--- src/rtl/stream_mux_pkg.sv ---
// Shared types and helpers for the stream_mux_nx1 family (N:1 registered stream mux).
package stream_mux_pkg;

    typedef enum logic {MODE_FIXED, MODE_RR} mode_e;

    // Index width for a channel count; a single channel still needs one bit.
    function automatic int idx_width(input int n);
        return (n > 1) ? $clog2(n) : 1;
    endfunction

endpackage

--- src/rtl/stream_mux_if.sv ---
// Bundle of N producer streams, the select controls and the single consumer stream.
interface stream_mux_if #(
    parameter int WIDTH    = 8,
    parameter int CHANNELS = 8
) ();
    localparam int SEL_W = stream_mux_pkg::idx_width(CHANNELS);

    // valid/ready: a word moves on a rising clk edge where both valid and ready
    // are high; a producer holds valid and data stable until that edge.
    logic [CHANNELS*WIDTH-1:0] in_data;
    logic [CHANNELS-1:0]       in_valid;
    logic [CHANNELS-1:0]       in_ready;
    logic [SEL_W-1:0]          sel;
    logic                      rr_mode;
    logic [WIDTH-1:0]          out_data;
    logic                      out_valid;
    logic                      out_ready;
    logic [SEL_W-1:0]          out_chan;

    modport master (
        output in_data, in_valid, sel, rr_mode, out_ready,
        input  in_ready, out_data, out_valid, out_chan
    );

    modport slave (
        input  in_data, in_valid, sel, rr_mode, out_ready,
        output in_ready, out_data, out_valid, out_chan
    );

endinterface

--- src/rtl/stream_mux_rr_arbiter.sv ---
// Combinational rotate-priority arbiter: first requester after ptr, wrapping modulo CHANNELS.
module rr_arbiter
    import stream_mux_pkg::*;
#(
    parameter int  CHANNELS = 8,
    localparam int SEL_W    = idx_width(CHANNELS)
) (
    input  logic [CHANNELS-1:0] req,
    input  logic [SEL_W-1:0]    ptr,
    output logic [SEL_W-1:0]    gnt_idx,
    output logic                gnt_any
);

    int idx;

    // Searching ptr+1 .. ptr+CHANNELS makes ptr itself the lowest priority.
    always_comb begin
        gnt_idx = '0;
        gnt_any = 1'b0;
        idx     = 0;
        for (int i = 1; i <= CHANNELS; i++) begin
            idx = int'(ptr) + i;
            if (idx >= CHANNELS) idx = idx - CHANNELS;
            if (!gnt_any && req[SEL_W'(idx)]) begin
                gnt_any = 1'b1;
                gnt_idx = SEL_W'(idx);
            end
        end
    end

endmodule

--- src/rtl/stream_mux_nx1.sv ---
// N:1 stream mux with one output register stage; round-robin arbitration is
// compiled in only when STREAM_MUX_RR_EN is defined, otherwise fixed sel always applies.
module stream_mux_nx1
    import stream_mux_pkg::*;
#(
    parameter int WIDTH    = 8,
    parameter int CHANNELS = 8
) (
    input  logic        clk,
    input  logic        rst,
    stream_mux_if.slave bus
);

    localparam int              SEL_W    = idx_width(CHANNELS);
    localparam logic [0:0]      ST_EMPTY = 1'b0;
    localparam logic [0:0]      ST_FULL  = 1'b1;
    localparam logic [SEL_W:0]  CHAN_LIM = (SEL_W + 1)'(CHANNELS);

    logic [0:0]          state_q, state_d;
    logic [WIDTH-1:0]    data_q, data_d, sel_data;
    logic [SEL_W-1:0]    chan_q, chan_d, gnt_idx;
    logic                gnt_any, load_ok, accept, xfer_out;
    logic [CHANNELS-1:0] ready;

`ifdef STREAM_MUX_RR_EN
    mode_e            mode;
    logic [SEL_W-1:0] ptr_q, ptr_d, rr_idx;
    logic             rr_any;

    rr_arbiter #(.CHANNELS(CHANNELS)) u_arb (
        .req     (bus.in_valid),
        .ptr     (ptr_q),
        .gnt_idx (rr_idx),
        .gnt_any (rr_any)
    );

    assign mode = bus.rr_mode ? MODE_RR : MODE_FIXED;
`else
    logic rr_mode_unused;
    assign rr_mode_unused = bus.rr_mode;
`endif

    // Fixed mode grants sel even when that channel is idle; out-of-range sel grants nothing.
    always_comb begin
        gnt_idx = bus.sel;
        gnt_any = ({1'b0, bus.sel} < CHAN_LIM);
`ifdef STREAM_MUX_RR_EN
        if (mode == MODE_RR) begin
            gnt_idx = rr_idx;
            gnt_any = rr_any;
        end
`endif
    end

    assign load_ok  = (state_q == ST_EMPTY) || bus.out_ready;
    assign xfer_out = (state_q == ST_FULL) && bus.out_ready;

    // in_ready never depends on in_data; only the captured word does.
    always_comb begin
        ready    = '0;
        sel_data = '0;
        for (int k = 0; k < CHANNELS; k++) begin
            if (gnt_idx == SEL_W'(k)) begin
                ready[k] = gnt_any && load_ok && !rst;
                sel_data = bus.in_data[k*WIDTH +: WIDTH];
            end
        end
    end

    assign accept = |(ready & bus.in_valid);

    always_comb begin
        state_d = state_q;
        data_d  = data_q;
        chan_d  = chan_q;
        if (accept) begin
            state_d = ST_FULL;
            data_d  = sel_data;
            chan_d  = gnt_idx;
        end else if (xfer_out) begin
            state_d = ST_EMPTY;
        end
    end

    always_ff @(posedge clk) begin
        if (rst) begin
            state_q <= ST_EMPTY;
            data_q  <= '0;
            chan_q  <= '0;
        end else begin
            state_q <= state_d;
            data_q  <= data_d;
            chan_q  <= chan_d;
        end
    end

`ifdef STREAM_MUX_RR_EN
    // Reset ptr to the last channel so the first search begins at channel 0.
    assign ptr_d = (accept && mode == MODE_RR) ? gnt_idx : ptr_q;

    always_ff @(posedge clk) begin
        if (rst) ptr_q <= SEL_W'(CHANNELS - 1);
        else     ptr_q <= ptr_d;
    end
`endif

    assign bus.in_ready  = ready;
    assign bus.out_valid = (state_q == ST_FULL);
    assign bus.out_data  = data_q;
    assign bus.out_chan  = chan_q;

endmodule

--- src/flat_wrapper.sv ---
// flat-port wrapper written by rule: the top's interface ports become plain ports
module stream_mux_nx1_flat import stream_mux_pkg::*;
#(
    parameter int WIDTH    = 8,
    parameter int CHANNELS = 8
)
  (clk, rst, bus_in_data, bus_in_valid, bus_sel, bus_rr_mode, bus_out_ready, bus_in_ready, bus_out_data, bus_out_valid, bus_out_chan);
  stream_mux_if #(.WIDTH(WIDTH), .CHANNELS(CHANNELS)) bus_i ();
  input  logic clk;
  input  logic rst;
  input wire logic [$bits(bus_i.in_data)-1:0] bus_in_data;
  input wire logic [$bits(bus_i.in_valid)-1:0] bus_in_valid;
  input wire logic [$bits(bus_i.sel)-1:0] bus_sel;
  input wire logic [$bits(bus_i.rr_mode)-1:0] bus_rr_mode;
  input wire logic [$bits(bus_i.out_ready)-1:0] bus_out_ready;
  output wire logic [$bits(bus_i.in_ready)-1:0] bus_in_ready;
  output wire logic [$bits(bus_i.out_data)-1:0] bus_out_data;
  output wire logic [$bits(bus_i.out_valid)-1:0] bus_out_valid;
  output wire logic [$bits(bus_i.out_chan)-1:0] bus_out_chan;
  assign bus_i.in_data = bus_in_data;
  assign bus_i.in_valid = bus_in_valid;
  assign bus_i.sel = bus_sel;
  assign bus_i.rr_mode = bus_rr_mode;
  assign bus_i.out_ready = bus_out_ready;
  assign bus_in_ready = bus_i.in_ready;
  assign bus_out_data = bus_i.out_data;
  assign bus_out_valid = bus_i.out_valid;
  assign bus_out_chan = bus_i.out_chan;
  stream_mux_nx1 #(.WIDTH(WIDTH), .CHANNELS(CHANNELS)) u_core (.clk(clk), .rst(rst), .bus(bus_i));
endmodule
--- config.mk ---
export PLATFORM = asap7
export DESIGN_NAME = stream_mux_nx1_flat
export DESIGN_NICKNAME = d
export VERILOG_FILES = /design/src/rtl/stream_mux_pkg.sv /design/src/rtl/stream_mux_if.sv /design/src/rtl/stream_mux_rr_arbiter.sv /design/src/rtl/stream_mux_nx1.sv /design/src/flat_wrapper.sv
export SDC_FILE = /design/constraint.sdc
export NUM_CORES = 1
export LEC_CHECK = 0
export BUFFER_PORTS_ARGS = -buffer_cell BUFx2_ASAP7_75t_R
export CAP_MARGIN = 20
export CORE_UTILIZATION = 46
export CORNER = TC
export CTS_BUF_LIST = BUFx2_ASAP7_75t_R BUFx4_ASAP7_75t_R BUFx8_ASAP7_75t_R
export CTS_CLUSTER_DIAMETER = 20
export DETAILED_ROUTE_END_ITERATION = 10
export MAX_ROUTING_LAYER = M5
export PLACE_DENSITY = 0.8
export RECOVER_POWER = 25
export SLEW_MARGIN = 0
export SYNTH_ARGS = -nofsm -noshare
export SYNTH_HDL_FRONTEND = slang
export SYNTH_SLANG_ARGS = --single-unit
--- constraint.sdc ---
# times in ps, capacitances in fF
create_clock -name clk -period 280 [get_ports clk]
set_input_delay 56 -clock clk [delete_from_list [all_inputs] [get_ports clk]]
set_output_delay 56 -clock clk [all_outputs]
set_load 1 [all_outputs]
# [Word-level counts from Yosys, hierarchy flattened]
# Cells that the tools add are included.
[op_classes] n_addsub=0 multipliers=0 div_mod_pow=0 order_cmp=0 n_eq_ne=7 n_shift=0 n_mux=18 n_bitwise=2 reduce_logical=7
[op_table] op="2-to-1 mux 8 bit" count=8
[op_table] op="== test 3 bit (second input constant)" count=4
[op_table] op="2-to-1 mux 1 bit" count=10
[op_table] op="AND 8 bit" count=1
[op_table] op="OR reduction 8 bit" count=1
[op_table] op="== test 3 x 2 -> 1 bit (second input constant)" count=2
[op_table] op="== test 3 x 1 -> 1 bit (second input constant)" count=1
[op_table] op="zero test 3 bit" count=1
[op_table] op="logical AND 1 bit" count=2
[op_table] op="nonzero test 2 bit" count=1
[op_table] op="zero test 1 bit" count=1
[op_table] op="logical OR 1 bit" count=1
[op_table] op="inverter 1 bit" count=1
[totals] register_bits=12 latch_bits=0 mem_bits_rw=0 mem_bits_ro=0 input_bits=79 out_inout_bits=20 wordCells=37 memories=0

# [Depth between registers and ports, before layout]
# Gate-level depths: netlist of run 1.
[logic_depth] word_depth=9 depth_mapped=7 ltp_nobuf=5

# [Worst setup path before layout of run 1]
# Ideal clock, no wire load.
[synth_timing] path_type="reg-to-reg" start="register u_core.state_q, in the netlist u_core.bus.out_valid" end="register u_core.chan_q[0], in the netlist u_core.bus.out_chan[0]" setup_time_ps=20.4 t_arrival_ps=223.0 t_required_ps=259.6 setup_slack_ps=36.6 stages_incl_launch_ff=7 n_path_buf=1 synth_period_minus_slack_ps=243.4 cell_sequence="DFFHQNx1 NOR2x1 OR2x2 OA33x2 BUFx6f OA211x2 AOI211x1"
[synth_via] elab_chain_len=6 word_cells_on_any_way=13 cone_classes="8 x mux; 2 x bitwise; 3 x reduce/logical"
[synth_rtl] item="start, declared" line="stream_mux_nx1.sv:19" text="logic [0:0] state_q, state_d;"
[synth_rtl] item="start signal, assigned" line="stream_mux_nx1.sv:91" text="state_q <= state_d;"
[synth_rtl] item="inverter 1 bit (*)" line="stream_mux_nx1.sv:55" text="assign load_ok = (state_q == ST_EMPTY) || bus.out_ready;"
[synth_rtl] item="logical OR 1 bit (*)" line="stream_mux_nx1.sv:55"
[synth_rtl] item="logical AND 1 bit (*)" line="stream_mux_nx1.sv:64" text="ready[k] = gnt_any && load_ok && !rst;"
[synth_rtl] item="2-to-1 mux 1 bit" line="stream_mux_nx1.sv:63" text="if (gnt_idx == SEL_W'(k)) begin"
[synth_rtl] item="AND 8 bit (*)" line="stream_mux_nx1.sv:70" text="assign accept = |(ready & bus.in_valid);"
[synth_rtl] item="OR reduction 8 bit (*)" line="stream_mux_nx1.sv:70"
[synth_rtl] item="end signal, assigned" line="stream_mux_nx1.sv:93" text="chan_q <= chan_d;"
[synth_rtl] item="end, declared" line="stream_mux_nx1.sv:21" text="logic [SEL_W-1:0] chan_q, chan_d, gnt_idx;"
# Every way passes the cells marked *; elsewhere a longest branch is shown, timed or not.
# A chain may end at the register's enable or synchronous reset.

# [Worst setup path in the final report of run 1]
[layout_timing] start="register u_core.state_q, in the netlist u_core.bus.out_valid" end="output port bus_in_ready[1]"
[layout_via] elab_chain_len=4
[layout_rtl] item="inverter 1 bit" line="stream_mux_nx1.sv:55"
[layout_rtl] item="logical OR 1 bit" line="stream_mux_nx1.sv:55"
[layout_rtl] item="logical AND 1 bit" line="stream_mux_nx1.sv:64"
[layout_rtl] item="2-to-1 mux 1 bit" line="stream_mux_nx1.sv:63"
[layout_rtl] item="end, declared" line="flat_wrapper.sv:16" text="output wire logic [$bits(bus_i.in_ready)-1:0] bus_in_ready;"
# Every way passes these cells.

==> results.md, run 1 <==
* Die width at 8.57 microns
* Most frequent cells after synthesis: AND2x2, AND3x1, AO32x1
* Crit-path max FO at 8
* Total CTS buffers at 3
* Number of global-route vias before repair at 2047
* Post-Layout Inst Area at approximately 28 sq um
* Die area at 73.5 sq um
* Root Buffer Master: BUFx2
* Largest net degree at the start of global routing at 29
* M2 wire length at 211 microns
* Req. time, crit path at between 200 and 250 ps
* ANT nets after route at 0
* Antenna diodes at 0
* Placer Congestion at 0.575
* Synth async-reset ratio at 0%
* Via density at 6.33
* Skew-Pair Late Insertion Delay at 40 ps
* WL final at 553 microns
* Peak supply drop at ~1400 uV
* RSZ-0062 raised after global routing: no
* Least-Margin Pin Slew at 91.1 ps
* First-pass DRT Iterations at 4
* GRT Total Usage at a little under an eighth
* Total number of vias at 2026
* DP Area at 27.7 sq um
* Sequential element share of the synthesized area at 17.6%
* TritonCTS clock tree: done
* Layout area overhead at 40.5%
* Initial Util at 46.9%
* Setup Fix Bufs, Post-CTS at 0
* P_leak at 23.7 nW
* # resized after CTS at 0
* Routed wl M4 at approximately 71 microns
* Mapped Nets at 258
* Post-synthesis area per instance at 0.111 sq um
* Final non-filler cell total at 320
* First-pass GRT wire length at around 890 microns
* Final setup TNS at 0 ps
* 1st-iter DRT viols at 20
* Crit path time final at 269 ps
* Final Max Slew Viols at 0
* Dpl cells at 317
* Area of the multi-input gates at 14.1 sq um
* Outcome: finished, final reports clean
* Yosys reg bits at 12
* Worst Path Arrival at 213 ps
* Max-Cap Viols at 0
* Post-synth top area cell: DFFHQNx1
* Fin nets at 353
* Reg clk slew, reported paths at 20 ps
* CTS Sinks at 12
* Core area at 42.3 sq um
* Total gr overflow at 0
* Tot Pwr at 0.174 mW
* Crit. End Element: output pin
* Detailed Place HPWL at 463 microns
* CTS hold repair buffers at 0
* Yosys cell types at 28
* Main synth FF type: DFFHQNx1
* PwrDens at 6220 nW/um^2
* Std cell rows at 24
* Port buffer count at 97
* Ys Warns at 1
* Die height at ~8.6 microns
* Mapped Area at 19.9 sq um
* Boundary Pins at 99
* # setup viols final at 0
* Setup Skew at 2.20 ps
* Hold Fails Final Rpt at 0
* Rel. slew slack at 71.5%
* Final Cycle Share at 96.2%
* Share of the synthesized area in the top cell type at 17.6%
* CTS Buffer Depth at 2
* H-tree depth at 1
* Post-synthesis cell count at ~180
* Largest cells by area after synthesis: DFFHQNx1, AND2x2, AO32x1
* CP Class: register to output pin
* WL/cell at approximately 1.7 microns
* Filler instances at 251
* F_max at 3710 MHz
* Most frequent cell after synthesis: AND2x2
* Share of layout cells above drive strength 1 at approximately 61%
* M3 wire length at 225 microns
* Worst setup SP type: register
* FF+latch area at 3.50 sq um
* Drt drc at 0
* Worst Hold Class: input port to register
-- cells in the final DEF, fill, tap and decap left out, drive strengths merged, types with 2 or more instances in the layout --
cell	n
BUF	110
INV	16
OA21	3
AO32	15
AOI211	7
AO21	20
NOR2	10
OR4	4
AOI21	2
OA211	10
AND2	32
DFFHQN	12
AND3	15
AO22	3
AND4	2
AO221	4
-- cell type report --
class	count	share of cell area, %
well taps	48	5.01
multi-input cells	134	50.3
flip-flops and latches	12	12.5
clock buffers	3	0.783
inverters	16	2.87
repair buffers	107	28.5
-- cells by family after synthesis --
family                 synth area share (%)
and+or+nand+nor                        29.5
DFF                                    17.6
buffers and inverters                  11.7
AOI/OAI and AO/OA                      41.2
-- stage by stage --
stage	hold slack (ps)	setup slack, ps	util (%)
finish	52.9	10.5	65.9
global route	51.3	0.446	65.9
CTS	52.1	10.4	65.9
detailed placement	70.0	-13.6	65.4
global placement	67.5	-11.9	65.4
floorplan	69.5	36.6	-
-- power breakdown --
group          internal [mW]  switching (mW)
Clock                 0.0111          0.0150
Sequential            0.0588         0.00311
Combinational         0.0495          0.0363
-- sequential cells by signal (all words and copies together), names as in the netlist --
name and count:
u_core.bus.out_data 8, u_core.bus.out_valid 1, u_core.bus.out_chan 3
-- path summary, 6_finish.rpt --
path                          start                endpoint  slack, ps  cells after the start
max reg2reg    u_core.bus.out_valid  u_core.bus.out_chan[2]         29                      5
min reg2reg  u_core.bus.out_chan[2]  u_core.bus.out_chan[2]         69                      2
max            u_core.bus.out_valid         bus_in_ready[1]         11                      4
min                   bus_out_ready    u_core.bus.out_valid         53                      3
-- worst max-delay path: stages (launching register included) --
cell	delay (ps)
DFFHQNx1	59
NOR2x1	25
NOR2x1	36
AND3x1	33
BUFx2	20
-- metal layers --
| layer | track usage, % | part of all wire (%) | up-vias |
|---|---|---|---|
| M6 | - | 0 | 0 |
| M3 | 16.0 | 41 | 164 |
| M7 | - | 0 | - |
| M5 | 5.00 | 8.1 | 0 |
| M4 | 4.66 | 13 | 44 |
| M1 | - | - | 850 |
| M2 | 19.6 | 38 | 968 |
No activity file was read; power rests on OpenSTA's default activity.
==> run 2, diff against run 1 <==
--- a/constraint.sdc
+++ b/constraint.sdc
@@ -4,2 +4,2 @@
 set_output_delay 56 -clock clk [all_outputs]
-set_load 1 [all_outputs]
+set_load 0.5 [all_outputs]
==> results.md, run 2 (same netlist as run 1, synthesis figures left out) <==
* Total CTS buffers at 3 (unchanged)
* Commonest cells after routing, fill and taps aside: BUFx2, AND2x2, AND3x1, AO32x1
* Drt drc at 0 (unchanged)
* WL final at 551 microns (-0.36%)
* Port buffer count at 97 (unchanged)
* WL/cell at 1.73 microns (about the same)
* Fin nets at 352 (-0.28%)
* Final Max Slew Viols at 0 (unchanged)
* Worst Hold Class: input port to register
* Peak supply drop at 1240 uV (-14%)
* Number of global-route vias before repair at 2088 (+2.0%)
* Final Cycle Share at 95.7% (-0.51 points)
* Max FFs per register at 8 (unchanged)
* # resized after CTS at 0 (unchanged)
* # setup viols final at 0 (unchanged)
* Setup Skew at 1.83 ps (-0.372 ps)
* H-tree depth at 1 (unchanged)
* Via density at 6.33 (about the same)
* Worst setup SP type: register
* Dpl cells at 316 (-0.32%)
* FF+latch area at 3.50 sq um (unchanged)
* Core area at 42.3 sq um (unchanged)
* Die height at 8.57 microns (unchanged)
* Top sig layer: M5
* Skew-Pair Late Insertion Delay at 39 ps (about the same)
* Max-Cap Viols at 0 (unchanged)
* Root Buffer Master: BUFx2
* F_max at 3730 MHz (+0.53%)
* Antenna diodes at 0 (unchanged)
* Hold WS at 53.8 ps (+0.935 ps)
* Largest net degree at the start of global routing at 29 (unchanged)
* P_leak at 23.7 nW (unchanged)
* Total number of vias at 2019 (-0.35%)
* M2 wire length at 196 microns (-7.1%)
* First-pass DRT Iterations at 4 (unchanged)
* Rel. slew slack at 71.6% (about the same)
* Initial Util at 46.9% (unchanged)
* Worst Path Arrival at 212 ps (about the same)
* Boundary Pins at 99 (unchanged)
* Layout area overhead at 40.3%
* Outcome: finished, final reports clean
* CTS Buffer Depth at 2 (unchanged)
* Req. time, crit path at 224 ps (about the same)
* TritonCTS clock tree: done
* Die area at 73.5 sq um (unchanged)
* Share of layout cells above drive strength 1 at 60.9% (-0.14 points)
* RSZ-0062 raised after global routing: no
* Total gr overflow at 0 (unchanged)
* Least-Margin Pin Slew at 91.0 ps (-0.0891 ps)
* Std cell rows at 24 (unchanged)
* CTS hold repair buffers at 0 (unchanged)
* Filler instances at 263 (+4.8%)
* Final Core Density at 65.9% (-0.069 points)
* GRT Total Usage at 12.0% (+0.11 points)
* Setup Fix Bufs, Post-CTS at 0 (unchanged)
* Area of the multi-input gates at 14.1 sq um (unchanged)
* Die width at 8.57 microns (unchanged)
* ANT nets after route at 0 (unchanged)
* Commonest non-fill, non-tap cell in the layout: BUFx2
* Final non-filler cell total at 319 (-0.31%)
* Crit-path max FO at 8 (unchanged)
* Hold Fails Final Rpt at 0 (unchanged)
* PwrDens at 6180 nW/um^2 (-0.70%)
* Detailed Place HPWL at 470 microns (+1.4%)
* Pre-CTS WS at -10.4 ps (+3.17 ps)
* Reg clk slew, reported paths at 20 ps (about the same)
* Fin worst setup slack at 12.0 ps (+1.42 ps)
* Final setup TNS at 0 ps (unchanged)
* CTS Sinks at 12 (unchanged)
* CP Class: register to output pin
* 1st-iter DRT viols at 63 (+220%)
* Routed wl M4 at 74 microns (+4.2%)
* M3 wire length at 235 microns (+4.4%)
* First-pass GRT wire length at 894 microns (+0.56%)
* Crit. End Element: output pin
* Crit path time final at 268 ps (-1.42 ps)
* Placer Congestion at 0.596 (+3.6%)
run 2: final timing paths:
check / slack [ps] / from / cells past startpoint / end
worst min register to register: 69 / u_core.bus.out_chan[2] / 2 / u_core.bus.out_chan[2]
worst max-delay path: 12 / u_core.bus.out_valid / 4 / bus_in_ready[1]
worst min-delay path: 54 / bus_out_ready / 3 / u_core.bus.out_valid
worst max register to register: 28 / u_core.bus.out_valid / 5 / u_core.bus.out_chan[2]
run 2: cell type report:
type                            instances  area share, %
Inverter                               16           2.88
Timing Repair Buffer                  106           28.4
Clock buffer                            3          0.784
Sequential cell                        12           12.5
Tap cell                               48           5.02
Multi-Input combinational cell        134           50.4
run 2: power by group:
group	switching, mW	total [mW]	internal (mW)
combinational	0.0349	0.0843	0.0494
clock	0.0150	0.0260	0.0111
sequential	0.00316	0.0620	0.0588
total	0.0531	0.172	0.119
run 2: stage by stage:
| step | power (mW) | area, sq um |
|---|---|---|
| after floorplan | 0.120 | 19.9 |
| after global placement | 0.148 | 27.7 |
| after detailed placement | 0.149 | 27.7 |
| after CTS | 0.173 | 27.9 |
| after global routing | 0.179 | 27.9 |
| final | 0.172 | 27.9 |
run 2: worst max-delay path, stage by stage, from the launching register on:
cell and delay (ps):
DFFHQNx1 59, NOR2x1 25, NOR2x1 36, AND3x1 33, BUFx2 19
run 2: layer usage:
layer | global-route usage, % | up-vias
M1 | - | 848
M2 | 18.7 | 950
M3 | 17.2 | 173
M4 | 4.66 | 48
M5 | 4.89 | 0
M6 | - | 0
M7 | - | -
